$ cat src/rtl/cursor_spi_tx.sv
// SPI mode-0 master that sends {xcursor, ycursor} as one MSB-first frame.
// Define CURSOR_SPI_CS_EN to drive an active-low frame select on cs_b.
module cursor_spi_tx #(
   parameter int unsigned CLK_DIV = 4,
   parameter int unsigned WORD_W  = 16
) (
   input  logic              clk,
   input  logic              reset_b,
   input  logic              start,
   input  logic [WORD_W-1:0] xcursor,
   input  logic [WORD_W-1:0] ycursor,
   output logic              sclk,
   output logic              sdo,
   output logic              cs_b,
   output logic              busy,
   output logic              done
);

   localparam int unsigned FRAME_W = 2 * WORD_W;
   localparam int unsigned CNT_W   = $clog2(CLK_DIV) + 1;
   localparam int unsigned BIT_W   = $clog2(FRAME_W) + 1;

   typedef enum logic [2:0] {
      S_IDLE,
      S_LEAD,
      S_SHIFT_HI,
      S_SHIFT_LO,
      S_TRAIL
   } state_t;

   state_t             r_state, w_state_nxt;
   logic [CNT_W-1:0]   r_cnt, w_cnt_nxt;
   logic [BIT_W-1:0]   r_bit_cnt, w_bit_cnt_nxt;
   logic [FRAME_W-1:0] r_shift, w_shift_nxt;
   logic               r_sclk, w_sclk_nxt;
   logic               r_sdo, w_sdo_nxt;
   logic               r_busy, w_busy_nxt;
   logic               r_done, w_done_nxt;
   logic               r_cs_b, w_cs_b_nxt;
   logic               w_half_end;

   assign w_half_end = (r_cnt == CNT_W'(CLK_DIV - 1));

   // Next-state and next-output logic; every phase lasts exactly one half-period.
   always_comb begin
      w_state_nxt   = r_state;
      w_cnt_nxt     = w_half_end ? '0 : r_cnt + CNT_W'(1);
      w_bit_cnt_nxt = r_bit_cnt;
      w_shift_nxt   = r_shift;
      w_sclk_nxt    = r_sclk;
      w_sdo_nxt     = r_sdo;
      w_busy_nxt    = r_busy;
      w_done_nxt    = 1'b0;
      w_cs_b_nxt    = r_cs_b;
      case (r_state)
         S_IDLE: begin
            w_cnt_nxt = '0;
            if (start && !r_busy) begin
               w_state_nxt   = S_LEAD;
               w_shift_nxt   = {xcursor, ycursor};
               w_bit_cnt_nxt = '0;
               w_sdo_nxt     = xcursor[WORD_W-1];
               w_sclk_nxt    = 1'b0;
               w_busy_nxt    = 1'b1;
               w_cs_b_nxt    = 1'b0;
            end
         end
         S_LEAD: begin
            if (w_half_end) begin
               w_state_nxt = S_SHIFT_HI;
               w_sclk_nxt  = 1'b1;
            end
         end
         S_SHIFT_HI: begin
            if (w_half_end) begin
               w_state_nxt   = S_SHIFT_LO;
               w_sclk_nxt    = 1'b0;
               w_shift_nxt   = {r_shift[FRAME_W-2:0], 1'b0};
               w_sdo_nxt     = r_shift[FRAME_W-2];
               w_bit_cnt_nxt = r_bit_cnt + BIT_W'(1);
            end
         end
         S_SHIFT_LO: begin
            if (w_half_end) begin
               if (r_bit_cnt == BIT_W'(FRAME_W)) begin
                  w_state_nxt = S_TRAIL;
                  w_sdo_nxt   = 1'b0;
               end else begin
                  w_state_nxt = S_SHIFT_HI;
                  w_sclk_nxt  = 1'b1;
               end
            end
         end
         S_TRAIL: begin
            if (w_half_end) begin
               w_state_nxt = S_IDLE;
               w_busy_nxt  = 1'b0;
               w_done_nxt  = 1'b1;
               w_cs_b_nxt  = 1'b1;
            end
         end
         default: begin
            w_state_nxt = S_IDLE;
            w_busy_nxt  = 1'b0;
            w_sclk_nxt  = 1'b0;
            w_sdo_nxt   = 1'b0;
            w_cs_b_nxt  = 1'b1;
         end
      endcase
   end

   always_ff @(posedge clk or negedge reset_b) begin
      if (!reset_b) begin
         r_state   <= S_IDLE;
         r_cnt     <= '0;
         r_bit_cnt <= '0;
         r_shift   <= '0;
         r_sclk    <= 1'b0;
         r_sdo     <= 1'b0;
         r_busy    <= 1'b0;
         r_done    <= 1'b0;
      end else begin
         r_state   <= w_state_nxt;
         r_cnt     <= w_cnt_nxt;
         r_bit_cnt <= w_bit_cnt_nxt;
         r_shift   <= w_shift_nxt;
         r_sclk    <= w_sclk_nxt;
         r_sdo     <= w_sdo_nxt;
         r_busy    <= w_busy_nxt;
         r_done    <= w_done_nxt;
      end
   end

`ifdef CURSOR_SPI_CS_EN
   always_ff @(posedge clk or negedge reset_b) begin
      if (!reset_b) r_cs_b <= 1'b1;
      else          r_cs_b <= w_cs_b_nxt;
   end
   assign cs_b = r_cs_b;
`else
   // Receiver frames on the clock count alone, so select is held inactive.
   assign r_cs_b = 1'b1;
   assign cs_b   = 1'b1;
`endif

   assign sclk = r_sclk;
   assign sdo  = r_sdo;
   assign busy = r_busy;
   assign done = r_done;

endmodule

$ cat config.mk
export PLATFORM = asap7
export DESIGN_NAME = cursor_spi_tx
export DESIGN_NICKNAME = d
export VERILOG_FILES = /design/src/rtl/cursor_spi_tx.sv
export SDC_FILE = /design/constraint.sdc
export NUM_CORES = 1
export LEC_CHECK = 0
export BUFFER_PORTS_ARGS = -buffer_cell BUFx4_ASAP7_75t_R
export CAP_MARGIN = 20
export CORE_AREA = 1 1 13.3 13.5
export CORNER = BC
export CTS_CLUSTER_SIZE = 12
export DETAILED_ROUTE_END_ITERATION = 10
export DIE_AREA = 0 0 14.3 14.5
export SYNTH_ARGS = -nofsm -noshare
export SYNTH_HDL_FRONTEND = slang
export SYNTH_SLANG_ARGS = --single-unit
$ cat constraint.sdc
# times in ps, capacitances in fF
create_clock -name clk -period 310 [get_ports clk]
set_input_delay 46.5 -clock clk [delete_from_list [all_inputs] [get_ports clk]]
set_output_delay 46.5 -clock clk [all_outputs]
set_load 2 [all_outputs]
==> impl_metrics.csv, run 1 <==
group,metric,value,unit
run_status,status,"completed",
pwr,peakVddDrop,5624,µV
synth,yosysUniqueCellTypes,28,
clocking,clockBufferDepth,2,
routing,wl_m3,306,µm
critical_path,slowest_stage,"DFFASRHQNx1",
floorplan,dieArea,207.4,µm²
clocking,post-cts-setup-buffers,0,
routing,drtPass1Iterations,4,
placement,dpl.hpwl,460.9,µm
routing,wl_per_cell,1.658,µm
routing,vias,2433,
critical_path,cp-end-kind,"flip-flop",
routing,route.m4.wl,63,µm
layout,final_nets,349,
routing,finalWirelength,675,µm
layout,final_cells,407,
global_route,track_usage,4.088,%
floorplan,dieHeight,14.50,µm
synth,synth-compound-area-share,25.99,%
floorplan,io_pins,40,
critical_path,critPathMaxStageDelay,72,ps
sta,rsz0062_at_grt,"no",
clocking,clk_pin_slew_worst_paths,22,ps
pwr,cellLeakagePower,22.74,nW
pwr,p_per_area,25080,mW/mm²
synth,synthTopCellsByCount,"DFFASRHQNx1 (47), NAND2x1 (36), AOI21x1 (33)",
synth,yosys_warnings,1,
layout,regArea,17.82,µm²
sta,slew_viol_final,0,
critical_path,critPathMaxFanout,34,
critical_path,cp_data_required_time,340,ps
critical_path,crit_family,"simple AND/OR/NAND/NOR gates",
clocking,cts_sinks,47,
clocking,cts_made_buffers,5,
pwr,switching_share,40.70,%
synth,synth.most_common_cell,"DFFASRHQNx1",
placement,dpl_worst_slack,88.19,ps
critical_path,crit_buf_inv,0,
pwr,clkPwrFrac,12.3,%
placement,dp.cells,399,
floorplan,core,152.2,µm²
synth,postSynthCellCount,237,
floorplan,die_x,14.30,µm
synth,ys_seq_elements,47,
clocking,cts-hold-fix-buffers,0,
critical_path,path_cells,"NAND2x2, OR4x2, AND2x4, OR4x1, OAI21x1",
layout,design_area,44.72,µm²
global_route,grt_pass1_vias,2343,
pwr,p_comb_share,44.3,%
layout,multi_input_area,16.58,µm²
placement,portBuffers,38,
floorplan,initial_core_util,24.29,%
routing,m2_length,287,µm
clocking,root_buffer,"BUFx4",
routing,ant_nets,0,
floorplan,rows,46,
pwr,pwr-share-seq,43.4,%
layout,area_growth,20.94,%
synth,synth_seq_area_share,48.19,%
global_route,grt_first_pass_wirelength,1.118,mm
global_route,grt_max_degree,48,
synth,synth_ff_type,"DFFASRHQNx1",
pwr,p_sw,456.4,µW
layout,drive_gt1_share,33.33,%
synth,async_flop_share,100.0,%
clocking,cts_tree,"built",
sta,fmax,4320,MHz
clocking,post_cts_resized,0,
pwr,p_total,1.121,mW
sta,min_period,231.5,ps
synth,syn_area,36.98,µm²
synth,synth_area_leaders,"DFFASRHQNx1 (48%), AOI21x1 (10%), OA211x2 (10%), NAND2x1 (8.5%), BUFx6f (3.2%)",
synth,synth_top_area_cell,"DFFASRHQNx1",
pwr,p_int,664.9,µW
synth,syn_avg_cell_area,0.1560,µm²
routing,viasPerCell,5.978,
synth,synth-adder-area-share,0,%
placement,dpl-instance-area,43.84,µm²
clocking,clock_latency,44,ps
sta,skew,3.189,ps
synth,synthXorXnorAreaFrac,0.8675,%
sta,fin_crit_sh,74.67,%
sta,fin_ws,78.53,ps
sta,maxSlewHeadroom,70.96,%
placement,place_congestion,0.5454,
worst_hold_path,hold_class,"input pin to asynchronous set/reset pin",
global_route,gr-total-overflow,0,
sta,finalSetupViolCount,0,
sta,hold_viol,0,
clocking,ctsHtreeMaxLevel,2,
critical_path,worstSetupPathType,"flip-flop to flip-flop",
routing,drc,0,
routing,drtIter0Drc,135,
synth,netlist.area_leader.share,48.19,%
sta,setup_tns,0,ps
sta,tightest_slew,92.92,ps
layout,diodes,0,
run,drv_cap,0,
synth,synth_comb_area_leader,"compound AO/OA/AOI/OAI gates",
layout,fill_cells,719,
critical_path,cp-start-kind,"flip-flop",
synth,yosys.area_share.simple,17.98,%
critical_path,arrival,262,ps
[cells by family after synthesis]
logic type / count (synthesis)
xor+xnor: 2
simple gates: 72
buf+inv: 31
compound gates: 84
flops: 47
other cells: 1
[layout make-up]
class | instances | share of cell area, %
tie | 48 | 4.695
inverter | 14 | 1.369
clock buffer | 6 | 1.532
sequential | 47 | 39.84
clock inverter | 2 | 0.4239
timing repair buffer | 40 | 9.064
multi-input combinational | 158 | 37.07
tap | 92 | 5.999
[through the flow]
step | util [%] | hold WS [ps]
3_3_place_gp | 28.80 | 38.22
3_5_place_dp | 28.80 | 38.44
5_1_grt | 29.37 | 13.61
2_1_floorplan | - | 29.60
6_report | 29.37 | 11.87
4_1_cts | 29.37 | 16.52
[metal layers]
metal  global-route usage [%]  part of all wire (%)  vias up
M7                          0                     0        -
M6                          0                     0        0
M5                      1.057                   2.7        0
M4                      1.792                   9.3       21
M3                      7.382                    45      123
M2                      9.827                    43     1364
M1                          -                     -      925
[cell usage in the layout, fill, tap and decap left out, types with 2 or more instances in the layout]
cell type,synthesis,routed
OA21x2,3,3
TIEHIx1,1,48
AO21x1,6,6
AND4x1,2,2
BUFx4,0,43
AOI21x1,33,33
INVx1,14,14
AO32x1,2,2
OR2x2,6,6
DFFASRHQNx1,47,47
OAI21x1,7,7
OR3x1,3,3
NAND2x2,3,3
NAND2x1,36,36
AND3x1,5,5
AND2x2,8,8
OA211x2,32,32
XNOR2x2,2,2
NOR2x1,4,4
BUFx3,4,2
[state kept, by name (all words and copies together) (netlist names)]
name and cells:
r_shift 31, r_cnt 3, done 1, sdo 1, busy 1, r_state 3
sclk 1, r_bit_cnt 6
[power groups by stage]
stage	logic, mW	clock network (mW)	registers, mW
floorplan	0.496	0	0.468
global placement	0.496	0	0.492
detailed placement	0.498	0	0.494
CTS	0.501	0.140	0.486
global route	0.526	0.147	0.493
finish	0.497	0.138	0.486
[path summary, 6_finish.rpt]
check | depth (start not counted) | slack [ps] | from | endpoint
min in group clk | 2 | 21 | ycursor[0] | r_shift[0]$_DFFE_PN0P_
hold / removal | 1 | 12 | reset_b | r_shift[22]$_DFFE_PN0P_
max in group asynchronous | 1 | 270 | reset_b | sclk$_DFFE_PN0P_
setup reg to reg | 5 | 79 | r_state[0]$_DFFE_PN0P_ | r_bit_cnt[1]$_DFFE_PN0P_
hold reg to reg | 1 | 39 | r_shift[19]$_DFFE_PN0P_ | r_shift[19]$_DFFE_PN0P_
setup / recovery | 5 | 79 | r_state[0]$_DFFE_PN0P_ | r_bit_cnt[1]$_DFFE_PN0P_
No activity file was read; power rests on OpenSTA's default activity.
==> run 2, diff against run 1 <==
Settings changed: ABC_AREA set to 1, CORE_AREA 1 1 13.3 13.5 to 1 1 14.2 14.4, DIE_AREA 0 0 14.3 14.5 to 0 0 15.2 15.4.
Clock period 310 ps to 210 ps, I/O delays scaled along.
==> impl_metrics.csv, run 2 <==
group,metric,value,unit
run_status,status,"completed",
floorplan,rows,49,
critical_path,worst_path_most_repeated_cell,"NAND2x1",
critical_path,r2r-start,"r_state[0]$_DFFE_PN0P_",
synth,syn_avg_cell_area,0.1478,µm²
sta,skew,2.284,ps
critical_path,cp_data_required_time,242,ps
global_route,grt_first_pass_wirelength,1.195,mm
routing,finalWirelength,710,µm
layout,final_cell_mix,"TIEHIx1 (48), DFFASRHQNx1 (47), NOR2x1 (44), BUFx4 (43), AOI21x1 (33)",
floorplan,core,173.6,µm²
critical_path,cp-end-kind,"flip-flop",
critical_path,worst-path-stages,7,
pwr,p_total,1.988,mW
global_route,grt_pass1_vias,2522,
synth,yosys_warnings,1,
floorplan,initial_core_util,24.52,%
global_route,grt_max_degree,48,
sta,rsz0062_at_grt,"no",
critical_path,cp-start-kind,"flip-flop",
sta,fmax,5208,MHz
critical_path,critical_path.endpoint,"r_state[1]$_DFFE_PN0P_",
floorplan,die_x,15.20,µm
layout,layout_commonest_cell,"TIEHIx1",
global_route,track_usage,3.869,%
placement,portBuffers,38,
critical_path,ff2ff_setup_slack,18,ps
placement,place_congestion,0.5091,
clocking,ctsHtreeMaxLevel,2,
routing,drtIter0Drc,69,
floorplan,io_pins,40,
clocking,clockBufferDepth,2,
sta,maxSlewHeadroom,72.51,%
pwr,p_per_area,38760,mW/mm²
synth,synth_ff_type,"DFFASRHQNx1",
sta,slew_viol_final,0,
sta,hold_viol,0,
worst_hold_path,hold_class,"input pin to asynchronous set/reset pin",
layout,largest_register,"r_shift",
synth,synth_seq_area_share,41.85,%
critical_path,cp-startpoint,"r_state[0]$_DFFE_PN0P_",
critical_path,worstSetupPathType,"flip-flop to flip-flop",
synth,synthTopCellsByCount,"DFFASRHQNx1 (47), NOR2x1 (44), AOI21x1 (33)",
clocking,root_buffer,"BUFx4",
sta,fin_crit_sh,91.44,%
routing,vias,2584,
clocking,cts_tree,"built",
pwr,cellLeakagePower,27.21,nW
layout,drive_gt1_share,26.93,%
clocking,post-cts-setup-buffers,0,
critical_path,slowest_stage,"DFFASRHQNx1",
synth,synth_area_leaders,"DFFASRHQNx1 (42%), AND2x4 (9.9%), NOR2x1 (9.0%), AOI21x1 (9.0%), AO21x1 (6.4%)",
critical_path,path_cells,"BUFx3, NAND2x1, NOR2x1, NAND2x1, NAND2x1, OR2x2, OAI21x1",
synth,ys_seq_elements,47,
sta,hold_slack,0.01738,ps
clocking,clk_pin_slew_worst_paths,20,ps
critical_path,rr_worst_depth,7,
routing,viasPerCell,5.463,
sta,tightest_slew,87.96,ps
global_route,gr-total-overflow,0,
routing,drc,0,
critical_path,crit_buf_inv,1,
clocking,cts_sinks,47,
synth,async_flop_share,100.0,%
clocking,clock_latency,43,ps
sta,min_period,192.0,ps
layout,largestRegisters,"r_shift: 31 flops, r_bit_cnt: 6 flops",
synth,postSynthCellCount,288,
synth,netlist.area_leader.share,41.85,%
layout,fill_cells,820,
sta,setup_tns,0,ps
layout,largest_register_ffs,31,
clocking,post_cts_resized,0,
critical_path,arrival,224,ps
synth,synth.most_common_cell,"DFFASRHQNx1",
critical_path,crit_family,"simple AND/OR/NAND/NOR gates",
floorplan,dieHeight,15.40,µm
critical_path,r2r-end,"r_state[1]$_DFFE_PN0P_",
routing,ant_nets,0,
routing,wl_per_cell,1.501,µm
floorplan,dieArea,234.1,µm²
layout,final_nets,409,
clocking,cts_made_buffers,5,
critical_path,critPathMaxStageDelay,61,ps
pwr,peakVddDrop,6016,µV
run,drv_cap,0,
clocking,cts-hold-fix-buffers,0,
routing,drtPass1Iterations,3,
synth,synth_top_area_cell,"DFFASRHQNx1",
synth,yosysUniqueCellTypes,25,
placement,dpl.hpwl,538.1,µm
synth,syn_area,42.57,µm²
layout,diodes,0,
layout,area_growth,20.48,%
sta,finalSetupViolCount,0,
critical_path,critPathMaxFanout,4,
run 2: power breakdown:
group	switching (mW)	internal [mW]	leakage, nW
Clock	0.117	0.0657	0.544
Combinational	0.626	0.525	21.1
Sequential	0.116	0.538	5.58
run 2: cells by family (layout without fill, tap and decap cells):
family	after synthesis	in the layout	synth area share [%]
simple gates	117	117	30.10
compound gates	82	82	20.27
flops	47	47	41.85
buf+inv	40	80	7.295
other cells	1	48	0.1027
xor+xnor	1	1	0.3767
run 2: metal layers:
layer  wire [µm]  vias to the layer above  global-route usage (%)
M1             -                     1039                       -
M2           310                     1440                   9.203
M3           322                       77                   7.096
M4            35                       28                   1.171
M5            42                        0                   1.597
M6             0                        0                       0
M7             0                        -                       0
run 2: area by class of cell:
class                   count  area [µm²]  share of cell area [%]
inverters                  23       1.094                   2.132
tie cells                  48       2.100                   4.093
repair buffers             49       5.074                   9.892
well taps                  98       2.858                   5.571
clock inverters             3      0.2333                  0.4548
flip-flops and latches     47       17.82                   34.74
clock buffers               5      0.5103                  0.9949
multi-input cells         200       21.61                   42.13
run 2: stage by stage:
stage / std cells / cell area [µm²] / util, % / setup WS [ps]
2_1_floorplan: 335 / 44.63 / - / 40.00
3_3_place_gp: 465 / 50.55 / 29.12 / 21.10
3_5_place_dp: 465 / 50.55 / 29.12 / 20.71
4_1_cts: 473 / 51.29 / 29.55 / 19.07
5_1_grt: 473 / 51.29 / 29.55 / 14.69
6_report: 473 / 51.29 / 29.55 / 17.97
run 2: worst min path at each step:
stage | to | slack, ps | cells past startpoint
after global placement | r_shift[0]$_DFFE_PN0P_ | 37 | 1
after global routing | r_cnt[0]$_DFF_PN0_ | 1 | 1
after floorplan | busy$_DFFE_PN0P_ | 15 | 0
after CTS | r_cnt[0]$_DFF_PN0_ | 2 | 1
final | r_cnt[0]$_DFF_PN0_ | 0.02 | 1
after detailed placement | r_shift[0]$_DFFE_PN0P_ | 38 | 1
==> run 3, diff against run 2 <==
Settings changed: CELL_PAD_IN_SITES_DETAIL_PLACEMENT set to 0, CELL_PAD_IN_SITES_GLOBAL_PLACEMENT set to 1, PLACE_DENSITY_LB_ADDON set to 0.1.
==> impl_metrics.csv, run 3 (synthesis gave the netlist of run 2 again) <==
group,metric,value,unit
layout,final_cells,472,
floorplan,core,173.6,µm²
critical_path,ff2ff_setup_slack,17,ps
layout,final_cell_mix,"TIEHIx1 (48), DFFASRHQNx1 (47), NOR2x1 (44), BUFx4 (43), AOI21x1 (33)",
critical_path,cp-startpoint,"r_state[0]$_DFFE_PN0P_",
clocking,cts_sinks,47,
sta,fmax,5185,MHz
sta,maxSlewHeadroom,70.72,%
critical_path,cp-start-kind,"flip-flop",
sta,fin_crit_sh,91.84,%
clocking,post_cts_resized,0,
sta,tightest_slew,93.70,ps
layout,largest_register,"r_shift",
pwr,p_per_area,39340,mW/mm²
layout,fill_cells,853,
global_route,grt_first_pass_wirelength,1.295,mm
global_route,track_usage,4.365,%
routing,wl_per_cell,1.697,µm
sta,setup_tns,0,ps
routing,wl_m3,368,µm
routing,ant_nets,0,
routing,m2_length,353,µm
global_route,grt.m3_usage,8.076,%
clocking,clock_latency,44,ps
clocking,post-cts-setup-buffers,0,
sta,rsz0062_at_grt,"no",
clocking,clockBufferDepth,2,
layout,layout_commonest_cell,"TIEHIx1",
critical_path,critical_path.endpoint,"r_shift[28]$_DFFE_PN0P_",
placement,dp.cells,464,
critical_path,critPathMaxFanout,31,
clocking,root_buffer,"BUFx4",
layout,area_growth,20.65,%
global_route,grt.m4_usage,1.866,%
floorplan,io_pins,40,
critical_path,cp-end-kind,"flip-flop",
placement,dpl.hpwl,547.7,µm
critical_path,rr_worst_depth,6,
critical_path,r2r-start,"r_state[0]$_DFFE_PN0P_",
clocking,cts_tree,"built",
critical_path,cp_data_required_time,241,ps
floorplan,rows,49,
sta,skew,2.617,ps
critical_path,arrival,224,ps
clocking,cts-hold-fix-buffers,0,
layout,diodes,0,
run_status,failed_checks,"negative hold slack",
routing,route.m4.wl,50,µm
pwr,pwr-share-seq,32.3,%
pwr,switching_share,42.67,%
routing,drc,0,
layout,final_nets,408,
sta,hold_slack,-0.2284,ps
sta,finalSetupViolCount,0,
routing,drtPass1Iterations,2,
critical_path,r2r-end,"r_shift[28]$_DFFE_PN0P_",
floorplan,dieHeight,15.40,µm
run,drv_cap,0,
global_route,gr-total-overflow,0,
pwr,p_int,1.159,mW
critical_path,worstSetupPathType,"flip-flop to flip-flop",
layout,drive_gt1_share,26.74,%
clocking,ctsHtreeMaxLevel,2,
routing,finalWirelength,801,µm
routing,drtIter0Drc,71,
floorplan,initial_core_util,24.52,%
global_route,busiest_layer,"M2",
routing,viasPerCell,5.458,
layout,largest_register_ffs,31,
global_route,grt_pass1_vias,2582,
clocking,clk_pin_slew_worst_paths,21,ps
floorplan,die_x,15.20,µm
layout,largestRegisters,"r_shift: 31 flops, r_bit_cnt: 6 flops",
sta,slew_viol_final,0,
run_status,status,"complete, but fails checks",
worst_hold_path,hold_class,"input pin to asynchronous set/reset pin",
pwr,p_comb_share,56.9,%
floorplan,dieArea,234.1,µm²
global_route,use_m2,10.17,%
sta,min_period,192.9,ps
global_route,grt_max_degree,48,
routing,vias,2576,
pwr,peakVddDrop,7430,µV
placement,portBuffers,38,
pwr,cellLeakagePower,27.30,nW
clocking,cts_made_buffers,5,
pwr,p_sw,862.3,µW
pwr,clkPwrFrac,10.8,%
placement,place_congestion,0.5062,
sta,hold_viol,1,
run 3: how the worst min path moves through the flow:
stage,start,end,slack [ps]
2_1_floorplan,reset_b,busy$_DFFE_PN0P_,15
3_3_place_gp,r_shift[0]$_DFFE_PN0P_,r_shift[0]$_DFFE_PN0P_,37
3_5_place_dp,r_shift[0]$_DFFE_PN0P_,r_shift[0]$_DFFE_PN0P_,38
4_1_cts,reset_b,sdo$_DFFE_PN0P_,0.8
5_1_grt,reset_b,sdo$_DFFE_PN0P_,0.4
6_report,reset_b,sdo$_DFFE_PN0P_,-0.2
run 3: metrics by stage:
stage	instance area, µm²	total power, mW	setup WS (ps)	hold WS [ps]	util (%)
final	51.37	2.021	17.13	-0.2284	29.59
after global placement	50.46	1.829	21.04	37.49	29.07
after floorplan	44.63	1.733	40.00	14.60	-
after detailed placement	50.46	1.829	20.81	37.67	29.07
after CTS	51.37	2.048	18.26	0.7550	29.59
after global routing	51.37	2.110	10.57	0.4278	29.59
run 3: cell type report:
type                       count  area, µm²  area share (%)
clock buffer                   7     0.8165           1.590
clock inverter                 1    0.08748          0.1703
inverter                      23      1.094           2.129
multi-input combinational    200      21.61           42.07
sequential                    47      17.82           34.69
tap                           98      2.858           5.563
tie                           48      2.100           4.087
timing repair buffer          48      4.986           9.708
run 3: power groups by stage:
stage	Clock, mW	Combinational, mW	Sequential, mW
floorplan	0	1.09	0.646
global placement	0	1.16	0.666
detailed placement	0	1.17	0.664
CTS	0.225	1.17	0.655
global route	0.235	1.21	0.663
finish	0.218	1.15	0.654
run 3: per-layer routing:
layer	up-vias	share of wire, %
M7	-	0
M6	0	0
M5	0	3.6
M4	24	6.2
M3	81	46
M2	1434	44
M1	1037	-
run 3: critical path: stages (launching register included):
cell and delay (ps):
DFFASRHQNx1 61, NAND2x2 16, AOI21x1 14, OAI21x1 17, BUFx6f 29, AND2x4 24, AOI21x1 8
